===== src/rtl/mod_seq_monitor_if.sv =====
// Sample/status bundle between a mod-n counter and its sequence monitor.
// The monitor uses the slave modport; the driver of the counter value uses the master modport.
interface mod_seq_monitor_if #(
    parameter int unsigned W   = 4,
    parameter int unsigned MW  = 4,
    parameter int unsigned ECW = 8
);
    logic           en;
    logic [W-1:0]   q_in;
    logic           err_clr;
    logic           locked;
    logic           wrap_pulse;
    logic [MW-1:0]  wrap_cnt;
    logic           err;
    logic [ECW-1:0] err_cnt;

    modport master (
        output en, q_in, err_clr,
        input  locked, wrap_pulse, wrap_cnt, err, err_cnt
    );

    modport slave (
        input  en, q_in, err_clr,
        output locked, wrap_pulse, wrap_cnt, err, err_cnt
    );
endinterface


===== src/rtl/mod_seq_monitor.sv =====
// Locks onto a mod-N count sequence, emits wrap pulses/count, and tracks sequence errors.
// Optional macro MON_STALL_OK_EN: accept a repeated value while locked as a counter hold.
module mod_seq_monitor #(
    parameter int unsigned N   = 4,
    parameter int unsigned W   = 4,
    parameter int unsigned M   = 16,
    parameter int unsigned MW  = 4,
    parameter int unsigned ECW = 8
) (
    input logic               clk,
    input logic               rst,
    mod_seq_monitor_if.slave  bus
);
    localparam logic StAcq  = 1'b0;
    localparam logic StLock = 1'b1;

    localparam logic [W-1:0]  LastVal  = W'(N - 1);
    localparam logic [MW-1:0] LastWrap = MW'(M - 1);

    logic           state_q, state_d;
    logic [W-1:0]   prev_q, prev_d;
    logic           wrap_q, wrap_d;
    logic [MW-1:0]  wrap_cnt_q, wrap_cnt_d;
    logic           err_q, err_d;
    logic [ECW-1:0] err_cnt_q, err_cnt_d;

    logic [W-1:0]   expected;
    logic           hold_ok;
    logic           err_det;

    assign expected = (prev_q == LastVal) ? '0 : prev_q + 1'b1;

`ifdef MON_STALL_OK_EN
    assign hold_ok = (bus.q_in == prev_q);
`else
    assign hold_ok = 1'b0;
`endif

    always_comb begin
        state_d    = state_q;
        prev_d     = prev_q;
        wrap_d     = 1'b0;
        wrap_cnt_d = wrap_cnt_q;
        err_det    = 1'b0;

        if (bus.en) begin
            if (state_q == StAcq) begin
                if (bus.q_in == '0) begin
                    state_d = StLock;
                    prev_d  = '0;
                end
            end else begin
                if (bus.q_in == expected) begin
                    prev_d = bus.q_in;
                    // With N=1 prev is always N-1, so every accepted 0 is a wrap.
                    if (prev_q == LastVal && bus.q_in == '0) begin
                        wrap_d     = 1'b1;
                        wrap_cnt_d = (wrap_cnt_q == LastWrap) ? '0 : wrap_cnt_q + 1'b1;
                    end
                end else if (!hold_ok) begin
                    err_det = 1'b1;
                    state_d = StAcq;
                end
            end
        end
    end

    always_comb begin
        err_d     = err_q;
        err_cnt_d = err_cnt_q;
        if (bus.err_clr) begin
            err_d     = 1'b0;
            err_cnt_d = '0;
        end
        // A fresh error beats a simultaneous clear and counts from the cleared value.
        if (err_det) begin
            err_d = 1'b1;
            if (bus.err_clr) begin
                err_cnt_d = ECW'(1);
            end else if (err_cnt_q != '1) begin
                err_cnt_d = err_cnt_q + 1'b1;
            end
        end
    end

    always_ff @(posedge clk) begin
        if (rst) begin
            state_q    <= StAcq;
            prev_q     <= '0;
            wrap_q     <= 1'b0;
            wrap_cnt_q <= '0;
            err_q      <= 1'b0;
            err_cnt_q  <= '0;
        end else begin
            state_q    <= state_d;
            prev_q     <= prev_d;
            wrap_q     <= wrap_d;
            wrap_cnt_q <= wrap_cnt_d;
            err_q      <= err_d;
            err_cnt_q  <= err_cnt_d;
        end
    end

    assign bus.locked     = (state_q == StLock);
    assign bus.wrap_pulse = wrap_q;
    assign bus.wrap_cnt   = wrap_cnt_q;
    assign bus.err        = err_q;
    assign bus.err_cnt    = err_cnt_q;
endmodule


===== src/flat_wrapper.sv =====
// flat-port wrapper written by rule: the top's interface ports become plain ports
module mod_seq_monitor_flat 
#(
    parameter int unsigned N   = 4,
    parameter int unsigned W   = 4,
    parameter int unsigned M   = 16,
    parameter int unsigned MW  = 4,
    parameter int unsigned ECW = 8
)
  (clk, rst, bus_en, bus_q_in, bus_err_clr, bus_locked, bus_wrap_pulse, bus_wrap_cnt, bus_err, bus_err_cnt);
  mod_seq_monitor_if #(.W(W), .MW(MW), .ECW(ECW)) bus_i ();
  input logic clk;
  input logic rst;
  input wire logic [$bits(bus_i.en)-1:0] bus_en;
  input wire logic [$bits(bus_i.q_in)-1:0] bus_q_in;
  input wire logic [$bits(bus_i.err_clr)-1:0] bus_err_clr;
  output wire logic [$bits(bus_i.locked)-1:0] bus_locked;
  output wire logic [$bits(bus_i.wrap_pulse)-1:0] bus_wrap_pulse;
  output wire logic [$bits(bus_i.wrap_cnt)-1:0] bus_wrap_cnt;
  output wire logic [$bits(bus_i.err)-1:0] bus_err;
  output wire logic [$bits(bus_i.err_cnt)-1:0] bus_err_cnt;
  assign bus_i.en = bus_en;
  assign bus_i.q_in = bus_q_in;
  assign bus_i.err_clr = bus_err_clr;
  assign bus_locked = bus_i.locked;
  assign bus_wrap_pulse = bus_i.wrap_pulse;
  assign bus_wrap_cnt = bus_i.wrap_cnt;
  assign bus_err = bus_i.err;
  assign bus_err_cnt = bus_i.err_cnt;
  mod_seq_monitor #(.N(N), .W(W), .M(M), .MW(MW), .ECW(ECW)) u_core (.clk(clk), .rst(rst), .bus(bus_i));
endmodule

===== config.mk =====
export PLATFORM = ihp-sg13g2
export DESIGN_NAME = mod_seq_monitor_flat
export DESIGN_NICKNAME = d
export VERILOG_FILES = /design/src/rtl/mod_seq_monitor_if.sv /design/src/rtl/mod_seq_monitor.sv /design/src/flat_wrapper.sv
export SDC_FILE = /design/constraint.sdc
export NUM_CORES = 1
export LEC_CHECK = 0
export BUFFER_PORTS_ARGS = -buffer_cell sg13g2_buf_2
export CAP_MARGIN = 20
export CORE_AREA = 20 20 83 86
export DETAILED_ROUTE_END_ITERATION = 10
export DIE_AREA = 0 0 103 106
export GPL_TIMING_DRIVEN = 0
export PLACE_DENSITY = 0.84
export SETUP_SLACK_MARGIN = 0.5
export SYNTH_ARGS = -nofsm -noshare
export SYNTH_HDL_FRONTEND = slang
export SYNTH_SLANG_ARGS = --single-unit

===== constraint.sdc =====
create_clock -name clk -period 1.3 [get_ports clk]
set_input_delay 0.195 -clock clk [delete_from_list [all_inputs] [get_ports clk]]
set_output_delay 0.195 -clock clk [all_outputs]
set_load 0.03 [all_outputs]

==> impl_metrics.env, run 1 <==
export IMPL_ys_seq_area_share_pct=45.5
export IMPL_drcViolationCount=0
export IMPL_period_needed_ps=1390
export IMPL_crit_type="reg -> reg"
export IMPL_violations="setup timing"
export IMPL_r2r_start="u_core.prev_q[1]$_SDFFE_PP0P_"
export IMPL_place_inst=168
export IMPL_crit_family="compound AO/OA/AOI/OAI gates"
export IMPL_coreArea_um2=3770
export IMPL_wl_metal3_um=1780
export IMPL_maxSlewHeadroom_pct=91.6
export IMPL_cp_startpoint="u_core.prev_q[1]$_SDFFE_PP0P_"
export IMPL_synth_top_cell_by_area="dfrbpq_1"
export IMPL_p_leak_nw=77.1
export IMPL_drt_first_pass_iters=4
export IMPL_cts_root_buf="buf_2"
export IMPL_pwr_share_comb_pct=6.2
export IMPL_setup_violations=12
export IMPL_htreeDepth=2
export IMPL_timing_hold_worst_path_depth=2
export IMPL_final_common_cell="buf_2"
export IMPL_powerDensity_nw_per_um2=377
export IMPL_sw_frac_of_total_pct=15.4
export IMPL_metal4_length_um=335
export IMPL_worstMarginPinSlew_ps=210
export IMPL_vdd_drop_max_mv=3.40
export IMPL_rrSetupSlack_ps=-90
export IMPL_rows=16
export IMPL_drv_fanout=0
export IMPL_die_y_um=106
export IMPL_clockBufferDepth=2
export IMPL_rsz0062_at_grt="true"
export IMPL_internal_power_mw=0.914
export IMPL_antenna_found_initial=0
export IMPL_reg2regPathDepth=9
export IMPL_drt_iter0_drc=41
export IMPL_cp_slowest_cell="dfrbpq_2"
export IMPL_final_cell_mix="buf_2 (30), buf_1 (20), tiehi (19), dfrbpq_2 (11)"
export IMPL_crit_path_max_incr_delay_ps=230
export IMPL_fin_skew_ps=5.05
export IMPL_fin_crit_sh_pct=107
export IMPL_path_max_fanout=5
export IMPL_boundaryPins=23
export IMPL_fin_ws_ps=-88.6
export IMPL_switchingPower_mw=0.166
export IMPL_grt_pass1_wl_um=6930
export IMPL_path_depth=9
export IMPL_final_max_slew_viol_count=0
export IMPL_report_power_total_mw=1.08
export IMPL_r2r_end="u_core.bus.err_cnt[5]$_SDFF_PP0_"
export IMPL_synth_area_leaders="dfrbpq_1 (45%), and2_1 (4.4%), a221oi_1 (4.3%)"
export IMPL_ant_nets=0
export IMPL_ys_warn_count=1
export IMPL_synth_cell_types=29
export IMPL_hold_path_class="in -> reg"
export IMPL_start_util_pct=54.2
export IMPL_ys_seq_elements=19
export IMPL_cp_end_kind="register"
export IMPL_fp_dieW_um=103
export IMPL_drt_wl_total_um=4630
export IMPL_grtUsageTotal_pct=6.05
export IMPL_dp_hpwl_um=3230
export IMPL_vias=1168
export IMPL_num_antenna_cells=0
export IMPL_clkLatencyLatePin_ps=190
export IMPL_crit_buf_inv=3
export IMPL_grt_pass1_vias=1101
export IMPL_cts_sinks=19
export IMPL_path_clk_slew_ps=60
export IMPL_grt_ovfl_total=0
export IMPL_crit_arrival_ps=1440
export IMPL_required_ps=1350
export IMPL_drt_metal2_wl_um=2520
export IMPL_fmax_mhz=720
export IMPL_crit_chain="buf_1, nand2_2, and2_1, o21ai_1, a21o_1, buf_8, buf_16, nand4_1, a221oi_1"
export IMPL_wl_per_cell_um=23.1
export IMPL_pwr_share_clk_pct=20.8
export IMPL_final_cells=200
export IMPL_synth_area_um2=2050
export IMPL_dieArea_um2=10900
export IMPL_synth_cells=125
export IMPL_syn_to_final_growth_pct=39.9
export IMPL_viasPerCell=5.84
export IMPL_hold_viol_final=0
export IMPL_status="complete, but fails checks"
export IMPL_grt_max_degree=9
export IMPL_syn_avg_cell_area_um2=16.4
export IMPL_drive_gt1_share_pct=34.0
export IMPL_tap_cells=0
export IMPL_cts_tree="built"
export IMPL_maxCapViolCount=0
export IMPL_synth_top_area_share_pct=45.5
export IMPL_nNetsFinal=207
export IMPL_p_seq_share_pct=72.9
export IMPL_worstSetupEndpoint="u_core.bus.err_cnt[5]$_SDFF_PP0_"
export IMPL_finalWeightedCongestion=0.533
export IMPL_cts_buffers=5
export IMPL_port_buffers=22
export IMPL_start_kind="register"
[cell usage after synthesis]
library cell and n:
nand3b_1 2, o21ai_1 8, and2_1 10, a221oi_1 6, and3_1 2, nor2_1 9
nand2b_1 3, nor4_2 1, inv_1 8, nor2b_1 2, buf_8 2, and4_1 2
a21o_1 1, mux2_1 2, buf_1 2, nand2_1 5, xnor2_1 4, and4_2 2
buf_16 1, a22oi_1 1, or2_1 3, tiehi 1, nand4_1 3, a21oi_1 9
nor3_1 5, nand3_1 9, xor2_1 2, dfrbpq_1 19, and2_2 1
[flip-flops by register name, summed over array words and instances (netlist names)]
register	cells
u_core.bus.err	1
u_core.bus.err_cnt	8
u_core.bus.locked	1
u_core.bus.wrap_cnt	4
u_core.bus.wrap_pulse	1
u_core.prev_q	4
[worst reg2reg max path, delay by kind of cell, from the launching register on]
kind | cells | stage delay [ps]
flip-flops | 1 | 230
AO/OA/AOI/OAI | 3 | 490
buffers and inverters | 3 | 260
AND/OR/NAND/NOR | 3 | 260
[worst min-delay path by stage]
stage	from	to	slack (ps)
after floorplan	rst	u_core.bus.locked$_SDFFE_PP0P_	250
after global placement	u_core.bus.err_cnt[7]$_SDFF_PP0_	u_core.bus.err_cnt[7]$_SDFF_PP0_	300
after detailed placement	u_core.bus.err$_SDFFE_PP0P_	u_core.bus.err$_SDFFE_PP0P_	300
after CTS	rst	u_core.bus.locked$_SDFFE_PP0P_	120
after global routing	rst	u_core.bus.locked$_SDFFE_PP0P_	110
final	rst	u_core.bus.locked$_SDFFE_PP0P_	130
[timing repair]
| action | 4_1_cts | 5_1_grt |
|---|---|---|
| pin swaps | 16 | 19 |
| setup buffers | 16 | 8 |
| hold buffers | 0 | 0 |
| endpoints found under the setup margin | 19 | 24 |
| cloned | 0 | 0 |
| resized for setup | 18 | 17 |
[cells by family (layout without fill, tap and decap cells)]
| family | after synthesis | count (layout) | synth area share (%) |
|---|---|---|---|
| and+or+nand+nor | 59 | 59 | 27.8 |
| AOI/OAI and AO/OA | 25 | 25 | 12.9 |
| DFF | 19 | 19 | 45.5 |
| buffers and inverters | 13 | 70 | 7.36 |
| xor gates and xnor gates | 6 | 6 | 4.26 |
| muxes | 2 | 2 | 1.77 |
| other | 1 | 19 | 0.355 |
[power groups by stage]
stage          clock [mW]  combinational [mW]  sequential (mW)
4_1_cts             0.232              0.0600            0.787
3_3_place_gp            0              0.0457            0.801
2_1_floorplan           0              0.0287            0.802
5_1_grt             0.262              0.0722            0.785
3_5_place_dp            0              0.0494            0.801
6_report            0.225              0.0672            0.788
[routing by layer]
layer   track usage, %  vias up  share of wire (%)
Metal1               -      584                  -
Metal2            17.0      527                 54
Metal3            8.20       57                 38
Metal4           0.460        0                7.2
Metal5               0        -                  0
[cell type report]
| class | count | area, um^2 |
|---|---|---|
| fillers | 164 | 911 |
| multi-input cells | 92 | 1010 |
| repair buffers | 49 | 548 |
| inverters | 8 | 43.5 |
| plain buffers | 5 | 107 |
| flip-flops and latches | 19 | 951 |
| clock inverters | 1 | 5.44 |
| clock buffers | 7 | 59.9 |
| tie cells | 19 | 138 |
[per-stage QoR]
step	cell area (um^2)	util, %	hold slack [ps]	setup TNS (ps)	worst slack (ps)
global placement	2390	63.4	297	0	4.09
floorplan	2190	-	248	0	154
global route	2860	75.9	110	-1750	-177
finish	2860	75.9	134	-711	-88.6
detailed placement	2410	64.0	303	-1650	-218
CTS	2710	71.8	123	-121	-52.6
(Power assumes the default switching activity.)
==> run 2: changes to the inputs <==
Settings changed: ABC_AREA set to 1, PLACE_DENSITY 0.84 to 0.85.
==> run 2 against run 1 <==
The run now ends clean. Final area rose by 1.8%. Die area unchanged. Area after synthesis grew 2.0%. Sequential power increased by 0.8%. Sequential share of layout area fell by 0.58 points. Clock power up 4%. Power up 1.2%. Fmax grew 12%. Combinational power down 0.7%. Synthesized cell count rose by 22%. Largest power group unchanged.
==> impl_metrics.env, run 2 <==
export IMPL_vdd_drop_max_mv=3.15
export IMPL_powerDensity_nw_per_um2=375
export IMPL_report_power_total_mw=1.09
export IMPL_synth_top_area_share_pct=44.6
export IMPL_synth_comb_area_leader="simple AND/OR/NAND/NOR gates"
export IMPL_antenna_found_initial=0
export IMPL_crit_type="reg -> reg"
export IMPL_ant_nets=0
export IMPL_coreArea_um2=3770
export IMPL_dp_hpwl_um=3100
export IMPL_ctsHoldBuffers=0
export IMPL_wl_per_cell_um=21.1
export IMPL_clockBufferDepth=2
export IMPL_synth_mux_area_share_pct=0
export IMPL_cts_tree="built"
export IMPL_vias=1304
export IMPL_ys_top_cells_by_count="nand2_1 (30), dfrbpq_1 (19), inv_1 (17)"
export IMPL_maxCapViolCount=0
export IMPL_final_cells=231
export IMPL_largest_reg_flops=8
export IMPL_grt_pass1_vias=1224
export IMPL_ys_seq_elements=19
export IMPL_fin_skew_ps=8.51
export IMPL_fin_crit_sh_pct=95.6
export IMPL_maxSlewHeadroom_pct=91.4
export IMPL_synth_cell_types=26
export IMPL_fp_dieW_um=103
export IMPL_start_kind="register"
export IMPL_drt_wl_total_um=4860
export IMPL_synth_area_um2=2090
export IMPL_cts_root_buf="buf_2"
export IMPL_port_buffers=22
export IMPL_drive_gt1_share_pct=37.2
export IMPL_grt_pass1_wl_um=7180
export IMPL_syn_avg_cell_area_um2=13.6
export IMPL_cts_buffers=5
export IMPL_finalWeightedCongestion=0.474
export IMPL_drt_first_pass_iters=4
export IMPL_final_max_slew_viol_count=0
export IMPL_fillCellCount=153
export IMPL_synth_top_cell_by_area="dfrbpq_1"
export IMPL_start_util_pct=55.3
export IMPL_clkLatencyLatePin_ps=200
export IMPL_p_leak_nw=73.3
export IMPL_synth_area_leaders="dfrbpq_1 (45%), nand2_1 (10%), nand3_1 (6.1%)"
export IMPL_synth_ff_type="dfrbpq_1"
export IMPL_drcViolationCount=0
export IMPL_viasPerCell=5.65
export IMPL_rows=16
export IMPL_ys_warn_count=1
export IMPL_die_y_um=106
export IMPL_synth_most_common_cell="nand2_1"
export IMPL_drv_fanout=0
export IMPL_nNetsFinal=238
export IMPL_final_cell_mix="buf_2 (32), buf_1 (23), nand2_2 (20), tiehi (19), inv_1 (16)"
export IMPL_synth_cells=153
export IMPL_boundaryPins=23
export IMPL_rsz0062_at_grt="true"
export IMPL_fmax_mhz=805
export IMPL_synth_xor_area_share_pct=5.56
export IMPL_syn_to_final_growth_pct=39.5
export IMPL_path_max_fanout=8
export IMPL_r2r_start="u_core.prev_q[0]$_SDFFE_PP0P_"
export IMPL_dieArea_um2=10900
export IMPL_synth_simple_area_share_pct=33.5
export IMPL_synth_compound_area_share_pct=10.6
export IMPL_worstMarginPinSlew_ps=214
export IMPL_crit_arrival_ps=1330
export IMPL_grt_max_degree=9
export IMPL_place_area_um2=2470
export IMPL_utilization_pct=77.2
export IMPL_stdcell_area_um2=2910
export IMPL_period_needed_ps=1240
export IMPL_place_inst=196
export IMPL_grt_ovfl_total=0
export IMPL_final_common_cell="buf_2"
export IMPL_grtUsageTotal_pct=5.99
export IMPL_hold_path_class="in -> reg"
export IMPL_cp_end_kind="register"
export IMPL_cp_startpoint="u_core.prev_q[0]$_SDFFE_PP0P_"
export IMPL_num_antenna_cells=0
export IMPL_status="completed"
export IMPL_required_ps=1380
export IMPL_cts_sinks=19
export IMPL_hold_slack_ps=137
export IMPL_setup_violations=0
export IMPL_hold_viol_final=0
export IMPL_path_clk_slew_ps=60
export IMPL_tap_cells=0
export IMPL_drt_iter0_drc=135
export IMPL_htreeDepth=2
export IMPL_ys_seq_area_share_pct=44.6
export IMPL_hold_start="rst"
[run 2: cell types whose count changed in the layout (fill, tap and decap cells not counted), moves of 4 or more]
cell / previous run / this run
nand2_2: 3 / 20
nand2_1: 2 / 14
and2_1: 8 / 1
inv_1: 9 / 16
a221oi_1: 6 / 0
nand3_1: 9 / 14
nor2_2: 1 / 5
[run 2: kinds of logic (layout without fill, tap and decap cells)]
group | after synthesis | count (layout)
other | 1 | 19
flip-flops | 19 | 19
AO/OA/AOI/OAI | 23 | 23
XOR/XNOR | 8 | 8
buffers and inverters | 20 | 80
AND/OR/NAND/NOR | 82 | 82
[run 2: final cells by class]
class,count,area [um^2],share of cell area (%)
multi-input combinational,113,1140,39.2
clock buffer,7,59.9,2.05
sequential,19,951,32.6
buffer,2,14.5,0.498
timing repair buffer,52,488,16.7
inverter,18,114,3.92
tie,19,138,4.73
clock inverter,1,5.44,0.187
[run 2: timing repair]
action,CTS,global route
setup buffers,12,15
resized for setup,13,29
endpoints found under the setup margin,21,25
endpoints found under the hold margin,0,0
pin swaps,9,20
cloned,0,0
[run 2: metrics by stage]
stage,TNS [ps],worst slack (ps)
floorplan,0,198
global placement,0,23.5
detailed placement,-12.5,-10.2
CTS,0,131
global route,-94.0,-31.3
finish,0,57.2
[run 2: worst paths after layout]
| check | to | slack [ps] | cells past startpoint |
|---|---|---|---|
| worst max-delay path | u_core.bus.err_cnt[4]$_SDFF_PP0_ | 60 | 10 |
| worst min-delay path | u_core.bus.err_cnt[7]$_SDFF_PP0_ | 140 | 2 |
| worst max register to register | u_core.bus.err_cnt[4]$_SDFF_PP0_ | 60 | 10 |
| worst min register to register | u_core.bus.err$_SDFFE_PP0P_ | 320 | 2 |
[run 2: routing by layer]
layer / vias up / GRT usage, % / wire length (um)
Metal5: - / 0 / 3
Metal4: 2 / 0.230 / 537
Metal3: 87 / 7.70 / 1760
Metal2: 570 / 17.6 / 2570
Metal1: 645 / - / -
[run 2: power by group]
part	internal [mW]	switching, mW	total [mW]
logic	0.0250	0.0417	0.0667
registers	0.791	0.00301	0.794
clock network	0.0960	0.137	0.233
[run 2: critical path, stage by stage, from the launching register on]
cell and delay, ps:
dfrbpq_2 240, nand3_1 160, xor2_1 140, nor2_2 80, buf_1 80, nand2_2 70
nand2_2 50, buf_8 90, nand3_1 80, nor2b_1 90, nor2b_1 50
==> run 3: changes to the inputs <==
Settings changed: RECOVER_POWER set to 100.
==> run 3 against run 2 <==
Fmax fell by 1.0%. Critical path depth did not move. Final area fell by 0.93%. Global-route usage did not move. Cell count did not move. Flip-flop and latch count did not move. Combinational power barely moved. Power barely moved. Largest cell class unchanged. Largest power group unchanged.
==> impl_metrics.env, run 3 (same netlist as run 2, synthesis figures left out) <==
export IMPL_r2r_end="u_core.bus.err_cnt[4]$_SDFF_PP0_"
export IMPL_fmax_mhz=797
export IMPL_r2r_start="u_core.prev_q[0]$_SDFFE_PP0P_"
export IMPL_grt_pass1_vias=1224
export IMPL_antenna_found_initial=0
export IMPL_maxSlewHeadroom_pct=91.3
export IMPL_path_max_fanout=8
export IMPL_maxCapViolCount=0
export IMPL_wl_per_cell_um=21.1
export IMPL_worstMarginPinSlew_ps=219
export IMPL_drt_first_pass_iters=4
export IMPL_min_to="u_core.bus.err_cnt[7]$_SDFF_PP0_"
export IMPL_period_needed_ps=1260
export IMPL_path_clk_slew_ps=70
export IMPL_fin_crit_sh_pct=96.6
export IMPL_grt_pass1_wl_um=7180
export IMPL_start_util_pct=55.3
export IMPL_hold_viol_final=0
export IMPL_crit_type="reg -> reg"
export IMPL_drv_fanout=0
export IMPL_clkLatencyLatePin_ps=200
export IMPL_required_ps=1380
export IMPL_viasPerCell=5.66
export IMPL_hold_start="rst"
export IMPL_vias=1308
export IMPL_pre_cts_slack_ps=-10.2
export IMPL_grt_max_degree=9
export IMPL_cts_tree="built"
export IMPL_final_common_cell="buf_1"
export IMPL_grt_ovfl_total=0
export IMPL_rows=16
export IMPL_cts_buffers=5
export IMPL_htreeDepth=2
export IMPL_cts_sinks=19
export IMPL_start_kind="register"
export IMPL_fin_skew_ps=9.74
export IMPL_nNetsFinal=238
export IMPL_clockBufferDepth=2
export IMPL_port_buffers=22
export IMPL_finalWeightedCongestion=0.474
export IMPL_coreArea_um2=3770
export IMPL_reg2regPathDepth=10
export IMPL_cp_end_kind="register"
export IMPL_tns_ps=0
export IMPL_tap_cells=0
export IMPL_syn_to_final_growth_pct=38.2
export IMPL_dieArea_um2=10900
export IMPL_vdd_drop_max_mv=3.07
export IMPL_report_power_total_mw=1.09
export IMPL_timing_hold_worst_path_depth=2
export IMPL_fp_dieW_um=103
export IMPL_crit_arrival_ps=1330
export IMPL_num_antenna_cells=0
export IMPL_rrSetupSlack_ps=40
export IMPL_grtUsageTotal_pct=5.99
export IMPL_die_y_um=106
export IMPL_hold_path_class="in -> reg"
export IMPL_hold_slack_ps=140
export IMPL_dp_hpwl_um=3100
export IMPL_setup_violations=0
export IMPL_drt_wl_total_um=4870
export IMPL_p_leak_nw=72.8
export IMPL_boundaryPins=23
export IMPL_final_cell_mix="buf_1 (35), nand2_2 (20), buf_2 (20), tiehi (19), inv_1 (16)"
export IMPL_fin_ws_ps=44.6
export IMPL_cts_root_buf="buf_2"
export IMPL_ant_nets=0
export IMPL_rsz0062_at_grt="true"
export IMPL_drt_iter0_drc=124
export IMPL_drcViolationCount=0
export IMPL_drive_gt1_share_pct=30.7
export IMPL_powerDensity_nw_per_um2=378
export IMPL_status="completed"
export IMPL_largest_reg_flops=8
export IMPL_final_max_slew_viol_count=0
[run 3: cell types whose count changed in the layout (fill, tap and decap cells not counted)]
cell and change:
buf_1 +12, buf_2 -12, dfrbpq_1 +3, dfrbpq_2 -3
[run 3: worst max-delay path, stage by stage (launching register included)]
cell	delay [ps]
dfrbpq_2	240
nand3_1	160
xor2_1	140
nor2_2	80
buf_1	80
nand2_2	70
nand2_2	50
buf_8	90
nand3_1	90
nor2b_1	90
nor2b_1	50
[run 3: cell type report]
cell class                 instances  area, um^2
multi-input combinational        113        1140
sequential                        19         945
fill                             163         887
timing repair buffer              52         466
tie                               19         138
inverter                          18         114
clock buffer                       7        59.9
buffer                             2        14.5
clock inverter                     1        5.44
[run 3: metrics by stage]
| stage | cells | util [%] | area (um^2) |
|---|---|---|---|
| CTS | 216 | 71.3 | 2690 |
| global placement | 193 | 65.0 | 2450 |
| floorplan | 171 | - | 2250 |
| global route | 231 | 76.5 | 2890 |
| finish | 231 | 76.5 | 2890 |
| detailed placement | 196 | 65.5 | 2470 |
[run 3: how the worst max path moves through the flow]
stage / depth (start not counted) / startpoint / slack (ps) / to
floorplan: 8 / u_core.bus.err_cnt[1]$_SDFF_PP0_ / 200 / u_core.bus.err_cnt[4]$_SDFF_PP0_
global route: 10 / u_core.prev_q[0]$_SDFFE_PP0P_ / -30 / u_core.prev_q[2]$_SDFFE_PP0P_
global placement: 8 / bus_q_in[3] / 20 / u_core.bus.wrap_cnt[0]$_SDFFE_PP0P_
CTS: 8 / u_core.prev_q[1]$_SDFFE_PP0P_ / 130 / u_core.bus.wrap_cnt[3]$_SDFFE_PP0P_
finish: 10 / u_core.prev_q[0]$_SDFFE_PP0P_ / 40 / u_core.bus.err_cnt[4]$_SDFF_PP0_
detailed placement: 12 / u_core.prev_q[0]$_SDFFE_PP0P_ / -10 / u_core.bus.err_cnt[4]$_SDFF_PP0_
[run 3: report_power, final]
| part | internal, mW | switching, mW |
|---|---|---|
| clock network | 0.0961 | 0.136 |
| logic | 0.0249 | 0.0420 |
| registers | 0.790 | 0.00307 |
| total | 0.911 | 0.181 |
[run 3: timing repair]
action | CTS | global route
pin swaps | 9 | 20
resized for setup | 13 | 29
endpoints found under the setup margin | 21 | 25
setup buffers | 12 | 15
hold buffers | 0 | 0
[run 3: routing by layer]
layer   track usage, %  vias to the layer above  part of all wire, %  routed length, um
Metal1               -                      648                    -                  -
Metal3            7.70                       78                   37               1780
Metal2            17.6                      582                   54               2630
Metal4           0.230                        0                  9.4                459
Metal5               0                        -                    0                  0
